<file path="src/rtl/mem_port_arbiter_pkg.sv">
// Shared types and the round-robin pick helper for the RAM port arbiter.
// Latency: n/a (types and a pure combinational function).
// Backpressure: n/a.
package mem_arb_pkg;

  typedef enum logic {
    ARB    = 1'b0,
    LOCKED = 1'b1
  } arb_state_e;

  // Widest requester vector the pick helper handles, and the pointer width that covers it.
  localparam int RR_MAX = 16;
  localparam int PTR_W  = 4;
  localparam int SUM_W  = PTR_W + 1;

  // One-hot round-robin pick over the low n bits of valid, searching upward from ptr.
  // Rotates the request vector so ptr lands at bit 0, takes the lowest set bit, then
  // maps that position back to the original requester index.
  function automatic logic [RR_MAX-1:0] rr_pick(input logic [RR_MAX-1:0] valid,
                                                input logic [PTR_W-1:0]  ptr,
                                                input int                n);
    logic [RR_MAX-1:0] rot;
    logic [RR_MAX-1:0] res;
    logic [SUM_W-1:0]  sum;
    logic [PTR_W-1:0]  idx;
    logic              found;
    rot   = '0;
    res   = '0;
    found = 1'b0;
    for (int i = 0; i < RR_MAX; i++) begin
      if (i < n) begin
        sum = {1'b0, PTR_W'(i)} + {1'b0, ptr};
        if (sum >= SUM_W'(n)) sum = sum - SUM_W'(n);
        idx    = sum[PTR_W-1:0];
        rot[i] = valid[idx];
      end
    end
    for (int i = 0; i < RR_MAX; i++) begin
      if ((i < n) && !found && rot[i]) begin
        found = 1'b1;
        sum   = {1'b0, PTR_W'(i)} + {1'b0, ptr};
        if (sum >= SUM_W'(n)) sum = sum - SUM_W'(n);
        idx      = sum[PTR_W-1:0];
        res[idx] = 1'b1;
      end
    end
    return res;
  endfunction

endpackage

</file>
<file path="src/rtl/mem_port_arbiter_rr_arbiter.sv">
// Combinational round-robin arbiter: one-hot grant plus encoded index, search from ptr.
// Latency: 0 cycles (pure combinational).
// Backpressure: none; grant depends only on valid and ptr.
module rr_arbiter
  import mem_arb_pkg::*;
#(
  parameter int N  = 4,
  parameter int IW = (N > 1) ? $clog2(N) : 1
) (
  input  logic [N-1:0]  valid,
  input  logic [IW-1:0] ptr,
  output logic [N-1:0]  grant,
  output logic [IW-1:0] grant_id
);

  logic [RR_MAX-1:0] valid_wide;
  logic [RR_MAX-1:0] grant_wide;

  // Widen the request vector, pick, and fold the wide one-hot back to N bits
  // (the pick never sets bits at or above N, so the fold is exact).
  always_comb begin
    valid_wide        = '0;
    valid_wide[N-1:0] = valid;
    grant_wide        = rr_pick(valid_wide, PTR_W'(ptr), N);
    grant             = '0;
    for (int i = 0; i < N; i++) begin
      for (int k = 0; k < RR_MAX; k++) begin
        if ((k % N) == i) grant[i] = grant[i] | grant_wide[k];
      end
    end
  end

  // Encode the one-hot grant into a requester index.
  always_comb begin
    grant_id = '0;
    for (int i = 0; i < N; i++) begin
      if (grant[i]) grant_id = IW'(i);
    end
  end

endmodule

</file>
<file path="src/rtl/mem_port_arbiter.sv">
// Round-robin arbiter sharing one RAM port among NUM_REQ clients, with bounded lock for RMW.
// Latency: grant same cycle; response strobe and read data one cycle after the grant.
// Backpressure: req_ready is a one-hot grant; unselected or lock-excluded requesters wait.
module mem_port_arbiter
  import mem_arb_pkg::*;
#(
  parameter int NUM_REQ    = 4,
  parameter int DATA_WIDTH = 32,
  parameter int ADDR_WIDTH = 13,
  parameter int LOCK_MAX   = 4
) (
  input  logic                          clk,
  input  logic                          rst_n,
  input  logic [NUM_REQ-1:0]            req_valid,
  input  logic [NUM_REQ-1:0]            req_lock,
  input  logic [NUM_REQ-1:0]            req_we,
  input  logic [NUM_REQ*ADDR_WIDTH-1:0] req_addr,
  input  logic [NUM_REQ*DATA_WIDTH-1:0] req_wdata,
  output logic [NUM_REQ-1:0]            req_ready,
  output logic [NUM_REQ-1:0]            rsp_valid,
  output logic [DATA_WIDTH-1:0]         rsp_rdata,
  output logic                          mem_en,
  output logic                          mem_we,
  output logic [ADDR_WIDTH-1:0]         mem_addr,
  output logic [DATA_WIDTH-1:0]         mem_wdata,
  input  logic [DATA_WIDTH-1:0]         mem_rdata
);

  localparam int IW = (NUM_REQ > 1) ? $clog2(NUM_REQ) : 1;
  localparam int CW = $clog2(LOCK_MAX + 1);

  typedef struct packed {
    logic                  we;
    logic [ADDR_WIDTH-1:0] addr;
    logic [DATA_WIDTH-1:0] wdata;
  } mem_cmd_t;

  arb_state_e            state;
  logic [IW-1:0]         ptr;
  logic [IW-1:0]         owner;
  logic [CW-1:0]         lock_cnt;
  logic                  rsp_pend;
  logic [IW-1:0]         rsp_id;
  logic [DATA_WIDTH-1:0] rsp_hold;

  logic [NUM_REQ-1:0]    rr_grant;
  logic [IW-1:0]         rr_id;
  logic [NUM_REQ-1:0]    grant;
  logic [IW-1:0]         gnt_id;
  logic                  gnt_any;
  logic                  lock_more;
  mem_cmd_t              cmd;

  function automatic logic [IW-1:0] next_ptr(input logic [IW-1:0] p);
    return (p == IW'(NUM_REQ - 1)) ? '0 : p + 1'b1;
  endfunction

  rr_arbiter #(
    .N  (NUM_REQ),
    .IW (IW)
  ) u_rr (
    .valid    (req_valid),
    .ptr      (ptr),
    .grant    (rr_grant),
    .grant_id (rr_id)
  );

  // Select the grant: round-robin in ARB, owner-only in LOCKED, nothing while in reset.
  always_comb begin
    grant  = '0;
    gnt_id = '0;
    if (rst_n) begin
      if (state == ARB) begin
        grant  = rr_grant;
        gnt_id = rr_id;
      end else if (req_valid[owner]) begin
        grant[owner] = 1'b1;
        gnt_id       = owner;
      end
    end
  end

  assign gnt_any = |grant;

  // Mux the granted requester's command onto the RAM port; all-zero when idle.
  always_comb begin
    cmd = '0;
    for (int i = 0; i < NUM_REQ; i++) begin
      if (grant[i]) begin
        cmd.we    = req_we[i];
        cmd.addr  = req_addr[i*ADDR_WIDTH +: ADDR_WIDTH];
        cmd.wdata = req_wdata[i*DATA_WIDTH +: DATA_WIDTH];
      end
    end
  end

  assign req_ready = grant;
  assign mem_en    = gnt_any;
  assign mem_we    = cmd.we;
  assign mem_addr  = cmd.addr;
  assign mem_wdata = cmd.wdata;

  // Owner keeps the port only while it still asks and has not used up its lock budget.
  assign lock_more = req_valid[owner] & req_lock[owner] & (lock_cnt < CW'(LOCK_MAX));

  // Arbitration FSM: pointer advance, lock entry, and lock release.
  always_ff @(posedge clk or negedge rst_n) begin
    if (!rst_n) begin
      state    <= ARB;
      ptr      <= '0;
      owner    <= '0;
      lock_cnt <= '0;
    end else begin
      case (state)
        ARB: begin
          if (gnt_any) begin
            ptr <= next_ptr(gnt_id);
            if (req_lock[gnt_id]) begin
              state    <= LOCKED;
              owner    <= gnt_id;
              lock_cnt <= CW'(1);
            end
          end
        end
        LOCKED: begin
          if (lock_more) begin
            lock_cnt <= lock_cnt + 1'b1;
          end else begin
            // Final locked access (or owner gave up): fairness resumes after the owner.
            state    <= ARB;
            ptr      <= next_ptr(owner);
            lock_cnt <= '0;
          end
        end
        default: state <= ARB;
      endcase
    end
  end

  // Response pipe: remember who was granted so the RAM's next-cycle data is routed to it.
  always_ff @(posedge clk or negedge rst_n) begin
    if (!rst_n) begin
      rsp_pend <= 1'b0;
      rsp_id   <= '0;
      rsp_hold <= '0;
    end else begin
      rsp_pend <= gnt_any;
      if (gnt_any) rsp_id <= gnt_id;
      if (rsp_pend) rsp_hold <= mem_rdata;
    end
  end

  // Live RAM data during a strobe, last delivered word otherwise.
  assign rsp_rdata = rsp_pend ? mem_rdata : rsp_hold;

  // Decode the registered id into the one-hot response strobe.
  always_comb begin
    rsp_valid = '0;
    for (int i = 0; i < NUM_REQ; i++) begin
      rsp_valid[i] = rsp_pend && (rsp_id == IW'(i));
    end
  end

endmodule

</file>
<file path="config.mk">
export PLATFORM = asap7
export DESIGN_NAME = mem_port_arbiter
export DESIGN_NICKNAME = d
export VERILOG_FILES = /design/src/rtl/mem_port_arbiter_pkg.sv /design/src/rtl/mem_port_arbiter_rr_arbiter.sv /design/src/rtl/mem_port_arbiter.sv
export SDC_FILE = /design/constraint.sdc
export NUM_CORES = 1
export LEC_CHECK = 0
export BUFFER_PORTS_ARGS = -buffer_cell BUFx2_ASAP7_75t_R
export CORE_MARGIN = 1
export CORE_UTILIZATION = 30
export CORNER = BC
export DETAILED_ROUTE_END_ITERATION = 8
export SETUP_SLACK_MARGIN = 5.0
export SLEW_MARGIN = 25
export SYNTH_ARGS = -nofsm -noshare
export SYNTH_HDL_FRONTEND = slang
export SYNTH_SLANG_ARGS = --single-unit
</file>
<file path="constraint.sdc">
# times in ps, capacitances in fF
create_clock -name clk -period 310 [get_ports clk]
set_input_delay 0 -clock clk [delete_from_list [all_inputs] [get_ports clk]]
set_output_delay 0 -clock clk [all_outputs]
set_load 1 [all_outputs]
</file>
==> results of run 1 <==
==> report_power, final <==
group	internal [W]	leakage (nW)	switching, W	total, W
sequential	0.000363	5.12	0.0000779	0.000441
combinational	0.000809	41.3	0.000557	0.00137
clock	0.0000649	0.739	0.0000750	0.000140
==> layout make-up <==
class / instances / share of cell area (%)
Clock buffer: 6 / 0.894
Clock inverter: 2 / 0.210
Inverter: 15 / 0.789
Multi-Input combinational cell: 242 / 33.1
Sequential cell: 43 / 19.6
Tap cell: 92 / 3.22
Tie cell: 43 / 2.26
Timing Repair Buffer: 440 / 40.0
==> per-layer routing <==
| layer | up-vias | GRT usage [%] | part of all wire [%] |
|---|---|---|---|
| M1 | 2169 | - | - |
| M2 | 2984 | 20.8 | 30 |
| M3 | 570 | 20.6 | 44 |
| M4 | 173 | 4.95 | 17 |
| M5 | 0 | 6.06 | 10 |
| M6 | 0 | 0 | 0 |
| M7 | - | 0 | 0 |
==> timing repair <==
item / in CTS / in global routing
cloned: 0 / 2
setup endpoints to repair: 42 / 46
resized for setup: 2 / 10
setup buffers: 7 / 3
hold buffers: 101 / 0
hold endpoints to repair: 78 / 0
pin swaps: 3 / 5
==> worst register-to-register path: cells and delay by family (launching register included) <==
| family | cells | stage delay (ps) |
|---|---|---|
| compound gates | 4 | 113 |
| simple gates | 3 | 58 |
| buf+inv | 3 | 51 |
| flops | 1 | 47 |
==> Yosys cell counts (all sizes together) <==
cell type,instances,area (um^2)
AND2,10,0.933
AND3,9,0.802
AND4,3,0.306
AND5,1,0.117
AO21,63,5.80
AO211,1,0.233
AO22,4,0.525
AO222,46,8.05
AO32,2,0.233
AO33,1,0.146
AOI21,4,0.467
AOI22,3,0.437
BUF,35,3.27
DFFASRHQN,43,16.3
INV,15,0.656
NAND2,36,3.15
NAND3,1,0.160
NOR2,8,0.700
OA21,29,2.96
OA211,3,0.350
OA22,1,0.146
OAI21,6,0.700
OAI22,1,0.146
OR2,3,0.262
OR3,3,0.262
OR4,2,0.204
TIEHI,1,0.0437
XOR2,2,0.321
==> logic make-up after synthesis <==
| family | after synthesis | share of synthesized area (%) |
|---|---|---|
| DFF | 43 | 34.2 |
| and+or+nand+nor | 76 | 14.5 |
| buffers and inverters | 50 | 8.23 |
| other | 1 | 0.0917 |
| AOI/OAI and AO/OA | 164 | 42.4 |
| xor gates and xnor gates | 2 | 0.673 |
==> registers in the layout (all words and copies together), names as in the netlist <==
| name | flops |
|---|---|
| rsp_hold | 32 |
| rsp_id | 2 |
| rsp_pend | 1 |
| state | 1 |
| owner | 2 |
| lock_cnt | 3 |
| ptr | 2 |
==> how the worst max path moves through the flow <==
stage | endpoint | from | slack, ps | cells after the start
2_1_floorplan | mem_addr[0] | ptr[1]$_DFFE_PN0P_ | 65 | 11
3_3_place_gp | mem_addr[2] | ptr[0]$_DFFE_PN0P_ | 43 | 8
3_5_place_dp | mem_wdata[1] | ptr[0]$_DFFE_PN0P_ | 39 | 9
4_1_cts | mem_addr[3] | ptr[1]$_DFFE_PN0P_ | 8 | 10
5_1_grt | mem_wdata[18] | ptr[1]$_DFFE_PN0P_ | 1 | 10
6_report | mem_wdata[29] | ptr[1]$_DFFE_PN0P_ | 9 | 10
==> per-stage QoR <==
| step | area (um^2) | power [W] | setup slack, ps |
|---|---|---|---|
| final | 83.2 | 0.00195 | 8.94 |
| after detailed placement | 73.3 | 0.00164 | 39.3 |
| after floorplan | 49.5 | 0.00128 | 64.8 |
| after global placement | 73.3 | 0.00163 | 42.7 |
| after CTS | 82.4 | 0.00192 | 8.15 |
| after global routing | 83.2 | 0.00201 | 1.07 |
==> impl_metrics.ini, run 1 <==
[status]
status = completed

[layout]
drive_above_1_share_pct = 71.4
nFillCells = 826
multi_input_area_um2 = 27.5
post-route-util_pct = 53.5
regArea_um2 = 16.3
layout_commonest_cell = BUFx2
fin_cells = 883
n_antenna_cell = 0
final_cell_mix = BUFx2 (413), AO222x2 (46), AO21x1 (43), DFFASRHQNx1 (43), TIEHIx1 (43)
layout.nets = 1016
syn_to_final_growth_pct = 74.5

[routing]
viasPerCell = 6.68
ant_nets = 0
route.final.wire_length_um = 1980
num_vias = 5896
drtIter0Drc = 191
drc = 0
first_pass_iters = 4
m4WireLength_um = 328
wl_m3_um = 865
wl_m2_um = 587
wire_per_inst_um = 2.25

[placed_design]
port_buffers = 312
gp_congestion = 0.631
dp_hpwl_um = 1580
dp_cells = 762

[setup_path]
crit_chain = BUFx3 > AND2x4 > AO21x1 > AO33x2 > OA211x2 > AND3x4 > BUFx6f > AO222x2 > AO21x2 > BUFx2
cpPeakStageDelay_ps = 48
worst-setup-path-type = reg2out
crit_arrival_ps = 301
reg2reg_slack_ps = 37
critical_path_required_ps = 310
cpMaxStageDelayCell = DFFASRHQNx1
critPathTopFamily = compound AO/OA/AOI/OAI gates
reg2reg_depth = 10
path_buf_inv = 3
reg2reg_to = owner[0]$_DFFE_PN0P_
cp_max_fo = 15
reg2reg_from = ptr[1]$_DFFE_PN0P_
end_kind = primary output
startpoint_type = flop

[worst_hold_path]
holdPathEnd = ptr[0]$_DFFE_PN0P_
hold_depth = 4
min_path_type = in2reg
worstHoldStart = req_lock[2]

[cts]
cts.sinks = 43
clock_latency_ps = 43
cts_tree = done
cts_root_buffer = BUFx4
numCtsBuffers = 5
max-clock-path-buffers = 2
path_clk_slew_ps = 19
ctsHtreeMaxLevel = 2

[global_route]
track_usage_pct = 10.7
grt_overflow = 0
grt_pass1_wl_um = 2900
grt_pass1_vias = 5754
grt_max_degree = 51

[sta]
setup_viol = 0
rsz0062_at_grt = true
max_slew_margin_pct = 61.5
worst_pin_slew_ps = 123
maxSlewViolCount = 0
setup_tns_ps = 0
max_clock_freq_ghz = 3.32
hold_violations = 0
skew_ps = 2.25
fin_crit_sh_pct = 97.1
min_period_ps = 301
whs_ps = 0.924

[floorplanning]
dieArea_um2 = 213
dieHeight_um = 14.6
start_util_pct = 30.6
core-area_um2 = 156
fp.dieW_um = 14.6
ios = 313
row_count = 46

[yosys]
yosys_register_bits = 43
syn-instance-count = 336
syn_area_um2 = 47.7
yosysWarnings = 1
ys_seq_area_share_pct = 34.2
syn_area_per_cell_um2 = 0.142
yosysUniqueCellTypes = 34

[job]
max-cap-violations = 0

[power]
p_per_area_nw_per_um2 = 23400
leakage_nw = 47.1
peakVddDrop_mv = 5.11
(Power assumes the default switching activity.)
==> inputs of run 2 (changes only) <==
==> constraint.sdc (replaced) <==
# times in ps, capacitances in fF
create_clock -name clk -period 370 [get_ports clk]
set_input_delay 0 -clock clk [delete_from_list [all_inputs] [get_ports clk]]
set_output_delay 0 -clock clk [all_outputs]
set_load 1 [all_outputs]
==> run 2 against run 1 <==
Against the previous run: the flow now finishes with violations (negative hold slack); non-clock buffer count decreased by 20; sequential share of layout area increased by 0.58 points; core utilization decreased by 1.5 points; sequential power decreased by 15%; clock skew decreased by 0.069 ps; final cell count decreased by 2.4%; total power decreased by 20%; combinational power decreased by 21%; clock power decreased by 26%; via count decreased by 3.1%; register-to-register slack improved by 44 ps; largest cell class unchanged; largest power group unchanged.
==> impl_metrics.ini, run 2 (synthesis results as in run 1) <==
[layout]
post-route-util_pct = 51.9
n_antenna_cell = 0
top_regs = rsp_hold (32), lock_cnt (3)
drive_above_1_share_pct = 70.6
layout_commonest_cell = BUFx2
nFillCells = 828
syn_to_final_growth_pct = 69.5
regMostFlops = rsp_hold
final_cell_mix = BUFx2 (411), AO222x2 (46), AO21x1 (43), DFFASRHQNx1 (43), TIEHIx1 (43)
regArea_um2 = 16.3
multi_input_area_um2 = 27.5
largest_reg_flops = 32
layout.nets = 996

[power]
power.internal_w = 0.000985
swShare_pct = 36.8
power_switching_w = 0.000575
p_total_w = 0.00156
leakage_nw = 44.7
p_clk_share_pct = 6.6
combPwrFrac_pct = 69.4
power_frac_seq_pct = 24.0
p_per_area_nw_per_um2 = 19300
peakVddDrop_mv = 4.41

[floorplanning]
fp.dieW_um = 14.6
core-area_um2 = 156
ios = 313
dieHeight_um = 14.6
row_count = 46
start_util_pct = 30.6
dieArea_um2 = 213

[status]
violations = negative hold slack
status = finished, violations left

[placed_design]
dp_hpwl_um = 1540
port_buffers = 312
gp_congestion = 0.657

[routing]
first_pass_iters = 4
ant_nets = 0
drtIter0Drc = 181
drc = 0
wire_per_inst_um = 2.23
num_vias = 5714
viasPerCell = 6.63
route.final.wire_length_um = 1920

[setup_path]
worst-setup-path-type = reg2out
reg2reg_slack_ps = 81
cpPeakStageDelay_ps = 69
startpoint_type = flop
critPathTopFamily = compound AO/OA/AOI/OAI gates
cpMostUsedCell = AO21x1
end_kind = primary output
path_buf_inv = 2
cpMaxStageDelayCell = DFFASRHQNx1
critical_path_required_ps = 370
cp_max_fo = 48
crit_chain = INVx1 > AO21x1 > AO33x2 > OA211x2 > AND3x4 > AO222x2 > AO21x1 > BUFx2
crit_arrival_ps = 355

[cts]
path_clk_slew_ps = 18
numCtsBuffers = 5
cts_tree = done
max-clock-path-buffers = 2
ctsHtreeMaxLevel = 2
cts.sinks = 43
clock_latency_ps = 42
cts_root_buffer = BUFx4

[job]
max-cap-violations = 0

[global_route]
grt_overflow = 0
grt_use_m3_pct = 20.1
grt_max_degree = 51
use_m2_pct = 19.8
grt_pass1_vias = 5505
grt_pass1_wl_um = 2830
grt-busiest-layer = M3
grtUsagem4_pct = 5.12
track_usage_pct = 10.4

[sta]
rsz0062_at_grt = false
maxSlewViolCount = 0
max_clock_freq_ghz = 2.82
hold_violations = 3
max_slew_margin_pct = 47.3
setup_viol = 0
whs_ps = -4.09
setup_tns_ps = 0
skew_ps = 2.18
min_period_ps = 355
worst_pin_slew_ps = 169
fin_crit_sh_pct = 95.9

[worst_hold_path]
min_path_type = in2async
==> run 2: power by group through the flow <==
stage / registers (W) / logic (W) / clock network (W)
finish: 0.000374 / 0.00108 / 0.000104
global route: 0.000379 / 0.00113 / 0.000110
CTS: 0.000376 / 0.00107 / 0.000106
detailed placement: 0.000382 / 0.000970 / 0
global placement: 0.000379 / 0.000968 / 0
floorplan: 0.000354 / 0.000718 / 0
==> run 2: layout make-up <==
| class | instances | area share [%] |
|---|---|---|
| tap | 92 | 3.32 |
| clock buffer | 6 | 0.848 |
| tie | 43 | 2.33 |
| timing repair buffer | 420 | 38.3 |
| clock inverter | 1 | 0.126 |
| inverter | 15 | 0.812 |
| multi-input combinational | 242 | 34.0 |
| sequential | 43 | 20.2 |
==> run 2: worst paths after layout <==
path	start	to	cells past startpoint
setup / recovery	ptr[0]$_DFFE_PN0P_	mem_wdata[12]	8
hold / removal	rst_n	owner[0]$_DFFE_PN0P_	3
setup reg to reg	ptr[1]$_DFFE_PN0P_	owner[0]$_DFFE_PN0P_	9
hold reg to reg	rsp_hold[30]$_DFF_PN0_	rsp_hold[30]$_DFF_PN0_	1
max in group asynchronous	rst_n	ptr[0]$_DFFE_PN0P_	3
min in group clk	req_lock[0]	owner[1]$_DFFE_PN0P_	4
==> run 2: metrics by stage <==
step	instance area, um^2	setup WS, ps	std cells
2_1_floorplan	49.5	125	378
3_3_place_gp	72.5	67.2	754
3_5_place_dp	72.5	62.0	754
4_1_cts	80.5	14.0	860
5_1_grt	80.8	9.26	862
6_report	80.8	15.2	862
==> run 2: per-layer routing <==
metal | wire length [um] | share of wire (%)
M7 | 0 | 0
M6 | 0 | 0
M2 | 550 | 29
M4 | 323 | 17
M5 | 203 | 11
M3 | 846 | 44
==> run 2: worst register-to-register path: stages, from the launching register on <==
cell         delay [ps]
DFFASRHQNx1          63
BUFx6f               21
INVx1                 9
AO21x1               21
AO211x2              25
AOI21x1              46
OR2x2                35
AO22x1               24
AO22x1               20
BUFx2                13
==> run 2: timing repair <==
item / CTS / global route
resized for setup: 0 / 1
setup buffers: 0 / 2
setup endpoints to repair: 0 / 26
endpoints found under the hold margin: 77 / 0
hold buffers: 99 / 0
==> inputs of run 3 (changes only) <==
--- a/config.mk
+++ b/config.mk
@@ -9,6 +9,7 @@
 export CORE_MARGIN = 1
 export CORE_UTILIZATION = 30
 export CORNER = BC
+export CTS_BUF_LIST = BUFx4_ASAP7_75t_R BUFx8_ASAP7_75t_R
 export DETAILED_ROUTE_END_ITERATION = 8
 export SETUP_SLACK_MARGIN = 5.0
 export SLEW_MARGIN = 25
==> constraint.sdc (replaced) <==
# times in ps, capacitances in fF
create_clock -name clk -period 375 [get_ports clk]
set_input_delay 0 -clock clk [delete_from_list [all_inputs] [get_ports clk]]
set_output_delay 0 -clock clk [all_outputs]
set_load 1 [all_outputs]
==> run 3 against run 2 <==
Against the previous run: the flow still finishes with violations (negative hold slack); register-to-register slack worse by 2 ps; critical path depth stayed put; final area is 0.11% lower; sequential share of layout area hardly changed; flip-flop and latch count stayed put; worst hold slack better by 3.0 ps; total power is 2.0% lower; die area stayed put; core utilization is 0.056 points lower; global-route usage is 0.092 points higher; non-clock buffer count is 1 lower; sequential power is 2% lower.
==> impl_metrics.ini, run 3 (synthesis results as in run 1) <==
[status]
status = finished, violations left
violations = negative hold slack

[sta]
hold_violations = 2
setup_tns_ps = 0
fin_crit_sh_pct = 94.0
setup_viol = 0
whs_ps = -1.08
max_clock_freq_ghz = 2.84
maxSlewViolCount = 0
min_period_ps = 352
max_slew_margin_pct = 47.7
worst_pin_slew_ps = 167
skew_ps = 2.37
rsz0062_at_grt = false

[placed_design]
port_buffers = 312
dp_hpwl_um = 1540
dp_cells = 752
gp_congestion = 0.642

[floorplanning]
fp.dieW_um = 14.6
core-area_um2 = 156
dieArea_um2 = 213
start_util_pct = 30.6
dieHeight_um = 14.6
row_count = 46
ios = 313

[layout]
largest_reg_flops = 32
layout_commonest_cell = BUFx2
regMostFlops = rsp_hold
syn_to_final_growth_pct = 69.3
nFillCells = 793
final_cell_mix = BUFx2 (414), AO222x2 (46), AO21x1 (43), DFFASRHQNx1 (43), TIEHIx1 (43)
fin_cells = 862
top_regs = rsp_hold (32), lock_cnt (3)
layout.nets = 995
n_antenna_cell = 0
drive_above_1_share_pct = 70.6

[power]
power.internal_w = 0.000957
power_frac_seq_pct = 24.0
p_total_w = 0.00153
combPwrFrac_pct = 69.3
leakage_nw = 44.2
peakVddDrop_mv = 4.74
p_clk_share_pct = 6.7
power_switching_w = 0.000571
swShare_pct = 37.4
p_per_area_nw_per_um2 = 18900

[global_route]
grt_max_degree = 61
grt_pass1_vias = 5504
grt_pass1_wl_um = 2860
grt_overflow = 0
track_usage_pct = 10.5

[setup_path]
crit_arrival_ps = 352
critPathTopFamily = compound AO/OA/AOI/OAI gates
reg2reg_slack_ps = 79
cpMostUsedCell = AO21x1
crit_path_start = ptr[1]$_DFFE_PN0P_
reg2reg_to = owner[0]$_DFFE_PN0P_
cpPeakStageDelay_ps = 69
startpoint_type = flop
reg2reg_depth = 8
critical_path_required_ps = 375
cpMaxStageDelayCell = DFFASRHQNx1
reg2reg_from = ptr[1]$_DFFE_PN0P_
crit_chain = AND2x4 > AO21x1 > AO33x2 > OA211x2 > AND3x4 > AO222x2 > AO21x1 > BUFx2
path_buf_inv = 1
worst-setup-path-type = reg2out
cp_max_fo = 48
end_kind = primary output

[routing]
wl_m3_um = 847
drtIter0Drc = 223
num_vias = 5745
first_pass_iters = 4
viasPerCell = 6.66
ant_nets = 0
drc = 0
wl_m2_um = 552
m4WireLength_um = 335
wire_per_inst_um = 2.25
route.final.wire_length_um = 1940

[cts]
ctsHtreeMaxLevel = 2
numCtsBuffers = 5
path_clk_slew_ps = 20
cts_tree = done
clock_latency_ps = 43
max-clock-path-buffers = 2
cts_root_buffer = BUFx4
cts.sinks = 43
cts_setup_buffers = 0

[worst_hold_path]
min_path_type = in2async

[job]
max-cap-violations = 0
run 3: cell types whose count changed in the layout (fill, tap and decap cells not counted):
cell,change
BUFx3,-1
INVx5,-1
BUFx8,-1
CKINVDCx6p67,+1
BUFx2,+3
BUFx6f,-3
INVx3,+2
run 3: cell type report:
class | instances | area, um^2 | share of cell area, %
Tie cell | 43 | 1.88 | 2.33
Clock buffer | 5 | 0.510 | 0.632
Multi-Input combinational cell | 242 | 27.5 | 34.1
Tap cell | 92 | 2.68 | 3.32
Timing Repair Buffer | 419 | 30.7 | 38.0
Inverter | 15 | 0.656 | 0.813
Sequential cell | 43 | 16.3 | 20.2
Clock inverter | 3 | 0.496 | 0.614
run 3: through the flow:
step / worst slack, ps / utilization, % / cell area [um^2]
after floorplan: 130 / - / 49.5
after global placement: 71.8 / 46.4 / 72.2
after detailed placement: 70.0 / 46.4 / 72.2
after CTS: 20.2 / 51.8 / 80.6
after global routing: 13.4 / 51.9 / 80.7
final: 22.6 / 51.9 / 80.7
run 3: tightest hold or removal path: stages:
cell and delay (ps):
BUFx2 10, BUFx2 16, BUFx3 42
run 3: power groups by stage:
| stage | logic [W] | registers, W | clock network, W |
|---|---|---|---|
| CTS | 0.00106 | 0.000367 | 0.000104 |
| global route | 0.00110 | 0.000372 | 0.000108 |
| detailed placement | 0.000955 | 0.000373 | 0 |
| floorplan | 0.000709 | 0.000350 | 0 |
| finish | 0.00106 | 0.000367 | 0.000102 |
| global placement | 0.000953 | 0.000371 | 0 |
run 3: how the worst max path moves through the flow:
stage                         end  slack [ps]  cells past startpoint
floorplan             mem_addr[0]         130                     11
CTS                  mem_wdata[1]          20                      8
finish              mem_wdata[12]          23                      8
global route         mem_wdata[1]          13                      8
global placement     mem_wdata[1]          72                      8
detailed placement  mem_wdata[12]          70                      8
run 3: metal layers:
metal  vias up  share of wire [%]  global-route usage [%]
M4         177                 17                    5.76
M7           -               0.15                       0
M1        2127                  -                       -
M2        2880                 28                    19.5
M5           2                 10                    5.90
M3         557                 44                    20.4
M6           2                  0                       0
run 3: timing repair:
item | 4_1_cts | 5_1_grt
hold buffers | 102 | 0
setup endpoints to repair | 0 | 3
gates resized for setup | 0 | 1
hold endpoints to repair | 79 | 0
